==> config.mk <==
export PLATFORM = asap7
export DESIGN_NAME = pmem_arbiter
export DESIGN_NICKNAME = d
export VERILOG_FILES = /design/src/rtl/rv32i_types.sv /design/src/rtl/cacheline_adapter.sv /design/src/rtl/pmem_arbiter.sv
export SDC_FILE = /design/constraint.sdc
export NUM_CORES = 1
export LEC_CHECK = 0
export BUFFER_PORTS_ARGS = -buffer_cell BUFx2_ASAP7_75t_R
export CORE_AREA = 0.8 0.8 33.1 33.3
export CORNER = WC
export CTS_CLUSTER_SIZE = 14
export DETAILED_ROUTE_END_ITERATION = 10
export DIE_AREA = 0 0 33.9 34.1
export GPL_TIMING_DRIVEN = 1
export PLACE_DENSITY_LB_ADDON = 0.3
export SLEW_MARGIN = 10
export SYNTH_ARGS = -nofsm -noshare
export SYNTH_HDL_FRONTEND = slang
export SYNTH_SLANG_ARGS = --single-unit
export TNS_END_PERCENT = 10
==> constraint.sdc <==
# times in ps, capacitances in fF
create_clock -name clk -period 6650 [get_ports clk]
set_input_delay 665 -clock clk [delete_from_list [all_inputs] [get_ports clk]]
set_output_delay 665 -clock clk [all_outputs]
set_load 3 [all_outputs]
==> src/rtl/rv32i_types.sv <==
// Shared types for the memory-side blocks: line/beat geometry plus the
// arbiter state and owner encodings.
package rv32i_types;

  localparam int LINE_W = 256;
  localparam int BEAT_W = 64;
  localparam int BEATS  = 4;

  typedef enum logic [2:0] {
    IDLE,
    I_RD,
    D_RD,
    D_WR,
    DONE
  } pmem_arb_state_t;

  typedef enum logic {
    ICACHE,
    DCACHE
  } pmem_owner_t;

endpackage

==> src/rtl/cacheline_adapter.sv <==
// Converts between 256-bit cache lines and four 64-bit memory beats.
// Holds the read reassembly buffer, the latched writeback line and the beat counter.
module cacheline_adapter
  import rv32i_types::*;
(
  input  logic              clk,
  input  logic              rst,
  input  logic              start_i,
  input  logic              load_w_i,
  input  logic [LINE_W-1:0] wline_i,
  input  logic              beat_en_i,
  input  logic              rd_en_i,
  input  logic [BEAT_W-1:0] rdata_i,
  output logic [LINE_W-1:0] line_o,
  output logic [BEAT_W-1:0] wdata_o,
  output logic              last_o
);

  logic [1:0]        beat_q;
  logic [LINE_W-1:0] rline_q;
  logic [LINE_W-1:0] wline_q;
  logic [7:0]        base;

  assign base = {beat_q, 6'b0};

  // The read buffer is only touched by read bursts, so the last line survives writebacks.
  always_ff @(posedge clk or posedge rst) begin
    if (rst) begin
      beat_q  <= 2'd0;
      rline_q <= '0;
      wline_q <= '0;
    end else if (start_i) begin
      beat_q <= 2'd0;
      if (load_w_i) wline_q <= wline_i;
    end else if (beat_en_i) begin
      beat_q <= beat_q + 2'd1;
      if (rd_en_i) rline_q[base +: BEAT_W] <= rdata_i;
    end
  end

  assign line_o  = rline_q;
  assign wdata_o = wline_q[base +: BEAT_W];
  assign last_o  = (beat_q == 2'(BEATS - 1));

endmodule

==> src/rtl/pmem_arbiter.sv <==
// Arbitrates icache/dcache line misses onto the single burst memory port.
// Define PMEM_ARB_ROUND_ROBIN_EN for alternating grants on contention; otherwise dcache always wins.
module pmem_arbiter
  import rv32i_types::*;
(
  input  logic              clk,
  input  logic              rst,
  input  logic              i_read,
  input  logic [31:0]       i_address,
  output logic [LINE_W-1:0] i_rdata,
  output logic              i_resp,
  input  logic              d_read,
  input  logic              d_write,
  input  logic [31:0]       d_address,
  input  logic [LINE_W-1:0] d_wdata,
  output logic [LINE_W-1:0] d_rdata,
  output logic              d_resp,
  output logic              pmem_read,
  output logic              pmem_write,
  output logic [31:0]       pmem_address,
  output logic [BEAT_W-1:0] pmem_wdata,
  input  logic [BEAT_W-1:0] pmem_rdata,
  input  logic              pmem_resp
);

  pmem_arb_state_t state_q;
  pmem_owner_t     owner_q;
  logic [31:0]     addr_q;
  logic [31:0]     addr_d;
  logic            read_q, write_q, iresp_q, dresp_q;
  logic            d_req, grant, grant_d, start, active, rd_active, beat_en, last_beat;
  logic [LINE_W-1:0] line;

`ifdef PMEM_ARB_ROUND_ROBIN_EN
  pmem_owner_t rr_q;
`endif

  always_comb begin
    d_req   = d_read | d_write;
    grant   = d_req | i_read;
    grant_d = d_req;
`ifdef PMEM_ARB_ROUND_ROBIN_EN
    if (d_req && i_read) grant_d = (rr_q == DCACHE);
`endif
    addr_d  = (grant_d ? d_address : i_address) & ~32'h1F;
  end

  assign start     = (state_q == IDLE) && grant;
  assign rd_active = (state_q == I_RD) || (state_q == D_RD);
  assign active    = rd_active || (state_q == D_WR);
  assign beat_en   = active && pmem_resp;

  // Command and response strobes are registered so no request input reaches the pins combinationally.
  always_ff @(posedge clk or posedge rst) begin
    if (rst) begin
      state_q <= IDLE;
      owner_q <= ICACHE;
      addr_q  <= 32'h0;
      read_q  <= 1'b0;
      write_q <= 1'b0;
      iresp_q <= 1'b0;
      dresp_q <= 1'b0;
`ifdef PMEM_ARB_ROUND_ROBIN_EN
      rr_q    <= ICACHE;
`endif
    end else begin
      unique case (state_q)
        IDLE: begin
          if (grant) begin
            addr_q  <= addr_d;
            owner_q <= grant_d ? DCACHE : ICACHE;
            read_q  <= !(grant_d && d_write);
            write_q <= grant_d && d_write;
            state_q <= !grant_d ? I_RD : (d_write ? D_WR : D_RD);
`ifdef PMEM_ARB_ROUND_ROBIN_EN
            rr_q    <= grant_d ? ICACHE : DCACHE;
`endif
          end
        end
        I_RD, D_RD, D_WR: begin
          if (beat_en && last_beat) begin
            state_q <= DONE;
            read_q  <= 1'b0;
            write_q <= 1'b0;
            iresp_q <= (owner_q == ICACHE);
            dresp_q <= (owner_q == DCACHE);
          end
        end
        DONE: begin
          state_q <= IDLE;
          iresp_q <= 1'b0;
          dresp_q <= 1'b0;
        end
        default: state_q <= IDLE;
      endcase
    end
  end

  cacheline_adapter u_adapter (
    .clk       (clk),
    .rst       (rst),
    .start_i   (start),
    .load_w_i  (grant_d && d_write),
    .wline_i   (d_wdata),
    .beat_en_i (beat_en),
    .rd_en_i   (rd_active),
    .rdata_i   (pmem_rdata),
    .line_o    (line),
    .wdata_o   (pmem_wdata),
    .last_o    (last_beat)
  );

  assign pmem_read    = read_q;
  assign pmem_write   = write_q;
  assign pmem_address = addr_q;
  assign i_resp       = iresp_q;
  assign d_resp       = dresp_q;
  assign i_rdata      = line;
  assign d_rdata      = line;

endmodule

# --- After elaboration in Yosys (flattened, before gate mapping) ---
# Cells that the tools add are included.
word_totals:
  register_bits: 549
  in_bits: 390
  word_cells: 63
classes:
  add_sub_neg: 2
  eq_ne: 7
  shift: 3
  muxes: 19
  bitwise_logic: 4
  reduce_logical: 18
op_table:
  columns: ["op", "n"]
  rows:
  - ["bitwise mux 256 bit", 1]
  - ["variable shift 64 x 10 -> 256 bit, first input constant", 1]
  - ["indexed part select 256 x 9 -> 64 bit", 1]
  - ["indexed part select 64 x 10 -> 256 bit", 1]
  - ["two-way mux 32 bit", 1]
  - ["negation 8 -> 10 bit", 1]
  - ["case mux 1 bit (2 select lines)", 4]
  - ["AND reduction 2 bit", 4]
  - ["two-way mux 1 bit", 7]
  - ["equality test 3 x 2 -> 1 bit, second input constant", 2]
  - ["two-way mux 2 bit", 3]
  - ["two-way mux 3 bit", 2]
  - ["case mux 3 bit (2 select lines)", 1]
  - ["AND reduction 3 bit", 2]
  - ["nonzero test 2 bit", 3]
  - ["logical AND 1 bit", 4]
  - ["!= test 2 bit, second input constant", 2]
  - ["equality test 3 x 1 -> 1 bit, second input constant", 1]
  - ["equality test 3 bit, second input constant", 1]
  - ["zero test 3 bit", 1]
  - ["OR reduction 3 bit", 1]
  - ["adder 2 x 1 -> 2 bit, second input constant", 1]
  - ["equality test 2 bit, second input constant", 1]
  - ["logical OR 1 bit", 2]
  - ["other kinds (3)", 5]

# --- Longest topological paths before layout ---
# Gate-level depths: netlist of the first run.
logic_depth:
  word_depth: 7
  ltp_mapped: 6

# --- Modules after synthesis ---
# A second synthesis of the first run with hierarchy kept.
unflattened:
  hier_cells: 2847
  area_unflattened_um2: 401.883
modules_own_cells:
  columns: ["module", "instances", "cells_each", "area_each_um2"]
  rows:
  - ["cacheline_adapter", 1, 2353, 352.749]
  - ["pmem_arbiter", 1, 494, 49.135]

# --- Worst setup path before layout of the first run ---
# Ideal clock, no wire load.
synth_timing:
  path_kind: "register to output"
  from: "register u_adapter.beat_q[0]"
  to: "output port pmem_wdata[20]"
  t_arrival_ps: 340.4
  t_required_ps: 5985.0
  path_slack_ps: 5644.6
  stages_incl_launch_ff: 7
  path_cell_list: "DFFASRHQNx1 -> BUFx3 -> BUFx3 -> BUFx2 -> NAND2x1 -> OA211x2 -> AO21x1"
synth_between:
  elab_chain_len: 1
synth_rtl:
  columns: ["element", "line_no", "rtl"]
  rows:
  - ["start, declared", "cacheline_adapter.sv:19", "logic [1:0] beat_q;"]
  - ["start signal, assigned", "cacheline_adapter.sv:36", "beat_q <= beat_q + 2'd1;"]
  - ["indexed part select 256 x 9 -> 64 bit", "cacheline_adapter.sv:42", "assign wdata_o = wline_q[base +: BEAT_W];"]
  - ["end, declared", "pmem_arbiter.sv:21", "output logic [BEAT_W-1:0] pmem_wdata,"]
# No other way between the ends.

# --- Worst setup path after layout of the first run ---
layout_timing:
  from: "register u_adapter.beat_q[0]"
  to: "output port pmem_wdata[11]"
# Same word-level chain as after synthesis.

==> results of run 1 <==
[worst register-to-register path, delay by kind of cell, from the launching register on]
| family | cells | stage delay, ps |
|---|---|---|
| AO/OA/AOI/OAI | 1 | 27 |
| buffers and inverters | 3 | 352 |
| flip-flops | 1 | 101 |
| AND/OR/NAND/NOR | 2 | 230 |
[synth_stat cells, drive strengths merged (3+ instances only)]
cell,number
OR3,31
AND3,3
NAND2,71
BUF,506
AOI21,3
AND4,130
OR4,3
AO21,413
OR2,258
AND5,128
AND2,3
DFFASRHQN,549
NOR2,66
INV,551
OA21,310
OA211,64
[power by group through the flow]
stage	registers (W)	logic (W)	clock network (W)
floorplan	0.000150	0.000230	0
global placement	0.000148	0.000279	0
detailed placement	0.000148	0.000280	0
CTS	0.000147	0.000281	0.0000625
global route	0.000149	0.000293	0.0000649
finish	0.000147	0.000281	0.0000620
[routing by layer]
layer | up-vias | wire length, um
M1 | 11500 | -
M5 | 2 | 646
M3 | 2768 | 5160
M2 | 17400 | 3970
M7 | - | 0
M4 | 569 | 1820
M6 | 0 | 0
[worst min-delay path by stage]
stage	startpoint	endpoint	depth (start not counted)
CTS	pmem_write	pmem_write	1
global placement	pmem_write	pmem_write	1
global route	pmem_write	pmem_write	1
finish	pmem_write	pmem_write	1
floorplan	pmem_write	pmem_write	1
detailed placement	pmem_write	pmem_write	1
[sequential cells by signal (all words and copies together), names as in the netlist]
signal             cells
d_resp                 1
pmem_write             1
u_adapter.line_o     256
u_adapter.beat_q       2
pmem_address          27
state_q                3
u_adapter.wline_q    256
owner_q                1
i_resp                 1
pmem_read              1
[cells by family (layout without fill, tap and decap cells)]
logic type,Yosys count,after routing
buffers and inverters,1057,1627
flip-flops,549,549
other,2,554
AND/OR/NAND/NOR,693,693
XOR/XNOR,2,2
AO/OA/AOI/OAI,798,798
[cell type report]
class	count	area [um2]
fillers	5593	545
flip-flops and latches	549	208
multi-input cells	1493	144
repair buffers	1028	76.5
tie cells	554	24.2
inverters	551	24.2
clock buffers	47	13.9
well taps	301	8.78
clock inverters	1	0.350
[through the flow]
stage | area, um2 | cells | setup WS [ps] | hold WS, ps | util, %
4_1_cts | 500 | 4522 | 5101 | 84.4 | 47.8
5_1_grt | 500 | 4524 | 5035 | 87.4 | 47.9
2_1_floorplan | 438 | 3653 | 3285 | 80.1 | -
3_3_place_gp | 486 | 4474 | 5258 | 83.8 | 46.5
6_report | 500 | 4524 | 5072 | 84.4 | 47.9
3_5_place_dp | 486 | 4474 | 5256 | 84.4 | 46.5
[cells in the final DEF, fill, tap and decap left out, types with 6 or more instances in the layout]
master         n
BUFx2        994
DFFASRHQNx1  549
TIEHIx1      549
INVx1        548
AO21x1       384
OA21x2       310
OR2x2        258
AND4x1       130
AND5x1       128
NAND2x1       71
NOR2x1        66
OA211x2       64
BUFx16f       40
OR3x1         31
AO21x2        29
BUFx5         23
BUFx3          7
BUFx6f         6
==> impl_metrics.json, run 1 <==
{
  "cts_tree": "built",
  "startpoint_type": "flip-flop",
  "worst_r2r_path_depth": 6,
  "antenna_cells": 0,
  "period_needed_ps": 1578,
  "max_stage_delay_ps": 141,
  "dp_hpwl_um": 8220,
  "grt_pass1_vias": 28100,
  "root_buffer": "BUFx8",
  "fin_worst_skew_ps": 11.4,
  "finalCritPeriodShare_pct": 23.7,
  "endpoint": "pmem_wdata[11]",
  "cp.depth": 7,
  "rrSetupSlack_ps": 5901,
  "fmax_ghz": 0.634,
  "synth_comb_area_leader": "compound AO/OA/AOI/OAI gates",
  "fp.dieH_um": 34.1,
  "cts_max_level": 2,
  "critPathMaxFanout": 69,
  "die_x_um": 33.9,
  "worstSetupStartpoint": "u_adapter.beat_q[0]",
  "drive_above_1_share_pct": 41.4,
  "synth_area_um2": 414,
  "synth.avg_cell_area_um2": 0.134,
  "grt_first_pass_wirelength_um": 16800,
  "cts_resized": 0,
  "arrival_ps": 913,
  "routed_wl_um": 11600,
  "place.port_buffers": 986,
  "io_pins": 1002,
  "r2r-start": "u_adapter.beat_q[1]",
  "r2r_end": "u_adapter.line_o[61]",
  "combPwrFrac_pct": 57.4,
  "synth_xor_area_share_pct": 0.0809,
  "synth_area_leaders": "DFFASRHQNx1 50%, AO21x1 8.1%, BUFx2 7.6%, OA21x2 7.6%, INVx1 5.8%",
  "synth-async-reset-ratio_pct": 100,
  "relSlewSlack_pct": 5.53,
  "vias": 32200,
  "worst_setup_path_end_kind": "output port",
  "via_per_inst": 7.13,
  "hold_class": "reg2reg",
  "dr.pass1.iters": 4,
  "synth_cell_type_count": 32,
  "synth_fa_ha_area_share_pct": 0,
  "syn_to_final_growth_pct": 20.7,
  "ys_seq_area_share_pct": 50.2,
  "track_usage_pct": 11.5,
  "rsz0062_at_grt": "false",
  "grtUsagem4_pct": 5.44,
  "row_count": 120,
  "synth_seq_cells": 549,
  "final_max_slew_viol_count": 0,
  "critPathTopFamily": "buffers and inverters",
  "leakage_nw": 4710,
  "hold_buffers": 0,
  "cp.required_ps": 5985,
  "drv_cap": 0,
  "m3_usage_pct": 21.6,
  "grt_max_degree": 106,
  "yosysTopAreaCell": "DFFASRHQNx1",
  "coreArea_mm2": 0.00104,
  "postSynthCellCount": 3101,
  "powerDensity_mw_per_mm2": 979,
  "crit_top_cell": "BUFx5",
  "p_seq_share_pct": 30.0,
  "fin_total_pwr_w": 0.000490,
  "gp_congestion": 0.589,
  "start_util_pct": 39.7,
  "clock-sinks": 549,
  "ys.warnings.count": 1,
  "insertion_delay_ps": 138,
  "outcome": "complete, no violations",
  "numCtsBuffers": 45,
  "path_class": "reg2out",
  "tns_ps": 0,
  "tightest_slew_ps": 302,
  "path_cells": "BUFx5 > BUFx5 > BUFx5 > NAND2x1 > OA211x2 > AO21x1 > BUFx2",
  "dr.first_iter.drc_count": 777,
  "cts_setup_buffers": 0,
  "pwr-share-clk_pct": 12.7,
  "finalHoldViolCount": 0,
  "intPower_w": 0.000290,
  "drc_errors": 0,
  "final-setup-viol-count": 0,
  "grt_overflow_total": 0,
  "drtAntennaViolNets": 0,
  "ctsLongestPathBuffers": 3,
  "p_switching_w": 0.000195,
  "switching_share_pct": 39.8,
  "synth_top_area_share_pct": 50.2,
  "slowest_stage": "BUFx5",
  "irDropWorstVdd_uv": 606,
  "synth-simple-area-share_pct": 16.0,
  "avgRoutedWirePerCell_um": 2.56,
  "cts.clk_slew.worst_paths_ps": 19,
  "grt-busiest-layer": "M2",
  "synth-compound-area-share_pct": 18.7,
  "yosys_most_used_dff": "DFFASRHQNx1",
  "nets": 4612,
  "grtUsagem2_pct": 26.6,
  "path_buf_inv": 4,
  "die-area_mm2": 0.00116
}
(Power assumes the default switching activity.)
==> inputs of run 2 (changes only) <==
==> constraint.sdc (replaced) <==
# times in ps, capacitances in fF
create_clock -name clk -period 1452 [get_ports clk]
set_input_delay 145.2 -clock clk [delete_from_list [all_inputs] [get_ports clk]]
set_output_delay 145.2 -clock clk [all_outputs]
set_load 3 [all_outputs]
==> run 2 against run 1 <==
Net effect:
- clock-buffer cell count unchanged
- first-iteration DRC count increased by 19%
- sequential cell count unchanged
- sequential share of layout area decreased by 0.081 points
- final area increased by 0.20%
- non-clock buffer count increased by 5
==> impl_metrics.json, run 2 (synthesis gave the netlist of run 1 again) <==
{
  "outcome": "complete, no violations",
  "critPathMaxFanout": 69,
  "final_cell_mix": "996 x BUFx2, 549 x DFFASRHQNx1, 549 x TIEHIx1",
  "grt_pass1_vias": 28400,
  "hold_class": "in2async",
  "dr.first_iter.drc_count": 925,
  "cts_tree": "built",
  "numCtsBuffers": 45,
  "hold_buffers": 0,
  "switching_share_pct": 40.2,
  "drv_cap": 0,
  "irDropWorstVdd_uv": 2930,
  "dr.pass1.iters": 5,
  "io_pins": 1002,
  "track_usage_pct": 11.9,
  "arrival_ps": 690,
  "path_buf_inv": 2,
  "relSlewSlack_pct": 8.77,
  "cts_max_level": 2,
  "row_count": 120,
  "drtAntennaViolNets": 0,
  "place.port_buffers": 986,
  "fp.dieH_um": 34.1,
  "slowest_stage": "DFFASRHQNx1",
  "antenna_cells": 0,
  "final_cells": 4530,
  "drc_errors": 0,
  "dp_hpwl_um": 8390,
  "grt_max_degree": 106,
  "p_seq_share_pct": 29.8,
  "finalHoldViolCount": 0,
  "syn_to_final_growth_pct": 20.9,
  "tightest_slew_ps": 292,
  "routed_wl_um": 11900,
  "gp_congestion": 0.580,
  "final_max_slew_viol_count": 0,
  "via_per_inst": 7.17,
  "insertion_delay_ps": 144,
  "die-area_mm2": 0.00116,
  "tns_ps": 0,
  "path_class": "reg2out",
  "path_cells": "BUFx5 > NAND2x1 > OA211x2 > AO21x1 > BUFx2",
  "worst_setup_path_end_kind": "output port",
  "powerDensity_mw_per_mm2": 4470,
  "avgRoutedWirePerCell_um": 2.62,
  "leakage_nw": 4730,
  "p_switching_w": 0.000901,
  "vias": 32500,
  "period_needed_ps": 835,
  "root_buffer": "BUFx8",
  "startpoint_type": "flip-flop",
  "clock-sinks": 549,
  "ctsLongestPathBuffers": 3,
  "cts_resized": 0,
  "rsz0062_at_grt": "false",
  "combPwrFrac_pct": 57.1,
  "pwr-share-clk_pct": 13.1,
  "grt_first_pass_wirelength_um": 17200,
  "fin_total_pwr_w": 0.00224,
  "die_x_um": 33.9,
  "cts.clk_slew.worst_paths_ps": 20,
  "dp_cells": 4479,
  "fin_worst_skew_ps": 14.5,
  "grt_overflow_total": 0,
  "final-setup-viol-count": 0,
  "intPower_w": 0.00134,
  "cts_setup_buffers": 0,
  "max_stage_delay_ps": 183,
  "final_common_cell": "BUFx2",
  "coreArea_mm2": 0.00104,
  "cp.required_ps": 1307,
  "nets": 4617,
  "timing.hold.ws_ps": 31.3,
  "finalCritPeriodShare_pct": 57.5,
  "critPathTopFamily": "flip-flops",
  "fmax_ghz": 1.20,
  "drive_above_1_share_pct": 41.5,
  "start_util_pct": 39.7
}
## run 2: power groups by stage
| stage | logic (W) | registers [W] | clock network [W] |
|---|---|---|---|
| after CTS | 0.00128 | 0.000669 | 0.000295 |
| after global routing | 0.00134 | 0.000677 | 0.000307 |
| final | 0.00128 | 0.000668 | 0.000293 |
| after global placement | 0.00127 | 0.000674 | 0 |
| after detailed placement | 0.00128 | 0.000675 | 0 |
| after floorplan | 0.00104 | 0.000670 | 0 |
## run 2: area by class of cell
class / count / area, um2
multi-input cells: 1493 / 144
flip-flops and latches: 549 / 208
tie cells: 554 / 24.2
repair buffers: 1033 / 76.7
clock buffers: 47 / 14.3
clock inverters: 2 / 0.467
inverters: 551 / 24.3
fillers: 5525 / 544
well taps: 301 / 8.78
## run 2: stage by stage
step,area [um2],setup WS (ps),utilization (%)
after floorplan,439,423,-
after global placement,486,692,46.5
after detailed placement,486,688,46.5
after CTS,501,607,47.9
after global routing,501,569,48.0
final,501,617,48.0
## run 2: path summary, 6_finish.rpt
check                           cells after the start  slack, ps                     end           startpoint
min in group clk                                    2         34  u_adapter.wline_q[174]         d_wdata[174]
worst min register to register                      1         84               pmem_read            pmem_read
worst min-delay path                                2         31  u_adapter.wline_q[178]                  rst
max in group asynchronous                           4       1049    u_adapter.line_o[16]                  rst
worst max register to register                      5        707  u_adapter.wline_q[154]           state_q[0]
worst max-delay path                                5        617          pmem_wdata[11]  u_adapter.beat_q[0]
## run 2: metal layers
layer  up-vias  wire length, um  part of all wire, %  track usage (%)
M5           2              720                  6.1             3.94
M4         587             1810                   15             5.27
M1       11500                -                    -                -
M6           0                0                    0                0
M2       17500             4080                   34             27.7
M3        2859             5260                   44             22.0
M7           -                0                    0                0
==> inputs of run 3 (changes only) <==
--- a/config.mk
+++ b/config.mk
@@ -5,12 +5,13 @@
 export SDC_FILE = /design/constraint.sdc
 export NUM_CORES = 1
 export LEC_CHECK = 0
+export ABC_AREA = 1
 export BUFFER_PORTS_ARGS = -buffer_cell BUFx2_ASAP7_75t_R
-export CORE_AREA = 0.8 0.8 33.1 33.3
+export CORE_AREA = 0.8 0.8 33.2 33.4
 export CORNER = WC
 export CTS_CLUSTER_SIZE = 14
 export DETAILED_ROUTE_END_ITERATION = 10
-export DIE_AREA = 0 0 33.9 34.1
+export DIE_AREA = 0 0 34 34.2
 export GPL_TIMING_DRIVEN = 1
 export PLACE_DENSITY_LB_ADDON = 0.3
 export SLEW_MARGIN = 10
==> constraint.sdc (replaced) <==
# times in ps, capacitances in fF
create_clock -name clk -period 840 [get_ports clk]
set_input_delay 84 -clock clk [delete_from_list [all_inputs] [get_ports clk]]
set_output_delay 84 -clock clk [all_outputs]
set_load 3 [all_outputs]
==> run 3 against run 2 <==
Net effect:
- sequential power rose by 77%
- largest cell class unchanged
- sequential cell count unchanged
- total power grew 69%
- register-to-register slack worse by 490 ps
- non-clock buffer count grew 627
- worst setup slack lost 550 ps
- combinational power grew 63%
- clock power grew 74%
- largest power group unchanged
==> impl_metrics.json, run 3 <==
{
  "final-setup-viol-count": 0,
  "start_util_pct": 39.1,
  "clock-sinks": 549,
  "cts_max_level": 2,
  "syn_to_final_growth_pct": 33.5,
  "synth-async-reset-ratio_pct": 100,
  "relSlewSlack_pct": 13.4,
  "nets": 5061,
  "die-area_mm2": 0.00116,
  "via_per_inst": 6.67,
  "powerDensity_mw_per_mm2": 6910,
  "ys_seq_area_share_pct": 50.8,
  "path_class": "reg2out",
  "routed_wl_um": 11800,
  "yosys_most_used_dff": "DFFASRHQNx1",
  "period_needed_ps": 773,
  "drtAntennaViolNets": 0,
  "grt_first_pass_wirelength_um": 17600,
  "final_cell_mix": "1628 x BUFx2, 549 x DFFASRHQNx1, 549 x TIEHIx1",
  "tightest_slew_ps": 277,
  "row_count": 120,
  "insertion_delay_ps": 141,
  "fp.dieH_um": 34.2,
  "cp.required_ps": 756,
  "die_x_um": 34,
  "irDropWorstVdd_uv": 4610,
  "coreArea_mm2": 0.00105,
  "final_common_cell": "BUFx2",
  "r2r-start": "u_adapter.beat_q[1]",
  "startpoint_type": "flip-flop",
  "hold_buffers": 588,
  "drive_above_1_share_pct": 43.6,
  "drc_errors": 0,
  "cts.clk_slew.worst_paths_ps": 19,
  "fin_worst_skew_ps": 12.1,
  "grtUsagem4_pct": 4.46,
  "cts_resized": 0,
  "dr.first_iter.drc_count": 440,
  "synth.avg_cell_area_um2": 0.144,
  "track_usage_pct": 11.9,
  "vias": 33200,
  "outcome": "complete, no violations",
  "hold_class": "in2reg",
  "dp_hpwl_um": 8510,
  "synth_common_cells": "549 x DFFASRHQNx1, 521 x OAI21x1, 391 x BUFx2, 364 x INVx1, 312 x OA21x2",
  "fmax_ghz": 1.29,
  "leakage_nw": 5250,
  "final_max_slew_viol_count": 0,
  "synth_top_area_share_pct": 50.8,
  "crit_top_cell": "BUFx2",
  "ys.warnings.count": 1,
  "drv_cap": 0,
  "m3_usage_pct": 24.1,
  "grt_overflow_total": 0,
  "grt-busiest-layer": "M2",
  "grt_max_degree": 89,
  "synth_area_um2": 410,
  "avgRoutedWirePerCell_um": 2.37,
  "finalHoldViolCount": 0,
  "cts_setup_buffers": 0,
  "synth.most_common_cell": "DFFASRHQNx1",
  "slowest_stage": "BUFx2",
  "arrival_ps": 689,
  "synth_seq_cells": 549,
  "place.port_buffers": 986,
  "postSynthCellCount": 2851,
  "synth_area_leaders": "DFFASRHQNx1 51%, OAI21x1 15%, OA21x2 7.8%, BUFx2 7.0%, NAND2x1 6.3%",
  "yosysTopAreaCell": "DFFASRHQNx1",
  "worstSetupStartpoint": "u_adapter.beat_q[0]",
  "root_buffer": "BUFx8",
  "antenna_cells": 0,
  "timing.hold.ws_ps": 12.1,
  "ctsLongestPathBuffers": 3,
  "worst_setup_path_end_kind": "output port",
  "grtUsagem2_pct": 26.7,
  "fin_total_pwr_w": 0.00378,
  "gp_congestion": 0.569,
  "finalCritPeriodShare_pct": 92.0,
  "rsz0062_at_grt": "false",
  "max_stage_delay_ps": 136,
  "numCtsBuffers": 45,
  "tns_ps": 0,
  "io_pins": 1002,
  "synth_cell_type_count": 26,
  "critPathMaxFanout": 18,
  "cts_tree": "built",
  "dr.pass1.iters": 4,
  "grt_pass1_vias": 30500,
  "path_cells": "INVx1 > NAND2x2 > BUFx2 > NOR2x1 > OR4x1 > BUFx2",
  "min-delay-start": "d_write"
}
run 3: power breakdown:
group	leakage, nW	total (W)	internal, W	switching (W)
logic	3560	0.00209	0.000823	0.00126
registers	1360	0.00118	0.00102	0.000160
clock network	322	0.000511	0.000289	0.000221
run 3: critical path, delay by kind of cell (launching register included):
kind	cells	cell delay, ps
flops	1	108
buf+inv	3	227
simple gates	3	194
run 3: per-layer routing:
metal	vias up	wire [um]
M7	-	0
M3	2571	5680
M4	570	1630
M6	0	0
M5	2	532
M1	11800	-
M2	18200	3940
run 3: final cells by class:
cell class              count  area [um2]
fillers                  5371         501
flip-flops and latches    549         208
multi-input cells        1496         153
repair buffers           1660         122
tie cells                 554        24.2
inverters                 365        16.2
clock buffers              48        14.6
well taps                 301        8.78
clock inverters             2       0.467
run 3: cell families (layout without fill, tap and decap cells):
logic type             after synthesis  count (layout)  share of synthesized area, %
AOI/OAI and AO/OA                  864             864                          23.3
buffers and inverters              804            2075                          12.0
DFF                                549             549                          50.8
other                                2             554                        0.0213
and+or+nand+nor                    632             632                          14.0
run 3: worst paths after layout:
check | end | slack [ps] | cells after the start
max reg2reg | u_adapter.line_o[28] | 222 | 5
min in group asynchronous | u_adapter.wline_q[112] | 20 | 4
min reg2reg | pmem_read | 83 | 1
max in group asynchronous | u_adapter.wline_q[76] | 571 | 5
min | pmem_read | 12 | 4
max | pmem_wdata[46] | 67 | 6
run 3: metrics by stage:
| step | util (%) | cells | area [um2] | worst slack, ps |
|---|---|---|---|---|
| floorplan | - | 3403 | 434 | 98.1 |
| global placement | 46.6 | 4319 | 488 | 215 |
| detailed placement | 46.6 | 4319 | 488 | 212 |
| CTS | 52.1 | 4957 | 546 | 53.7 |
| global route | 52.2 | 4975 | 547 | 30.1 |
| finish | 52.2 | 4975 | 547 | 67.2 |
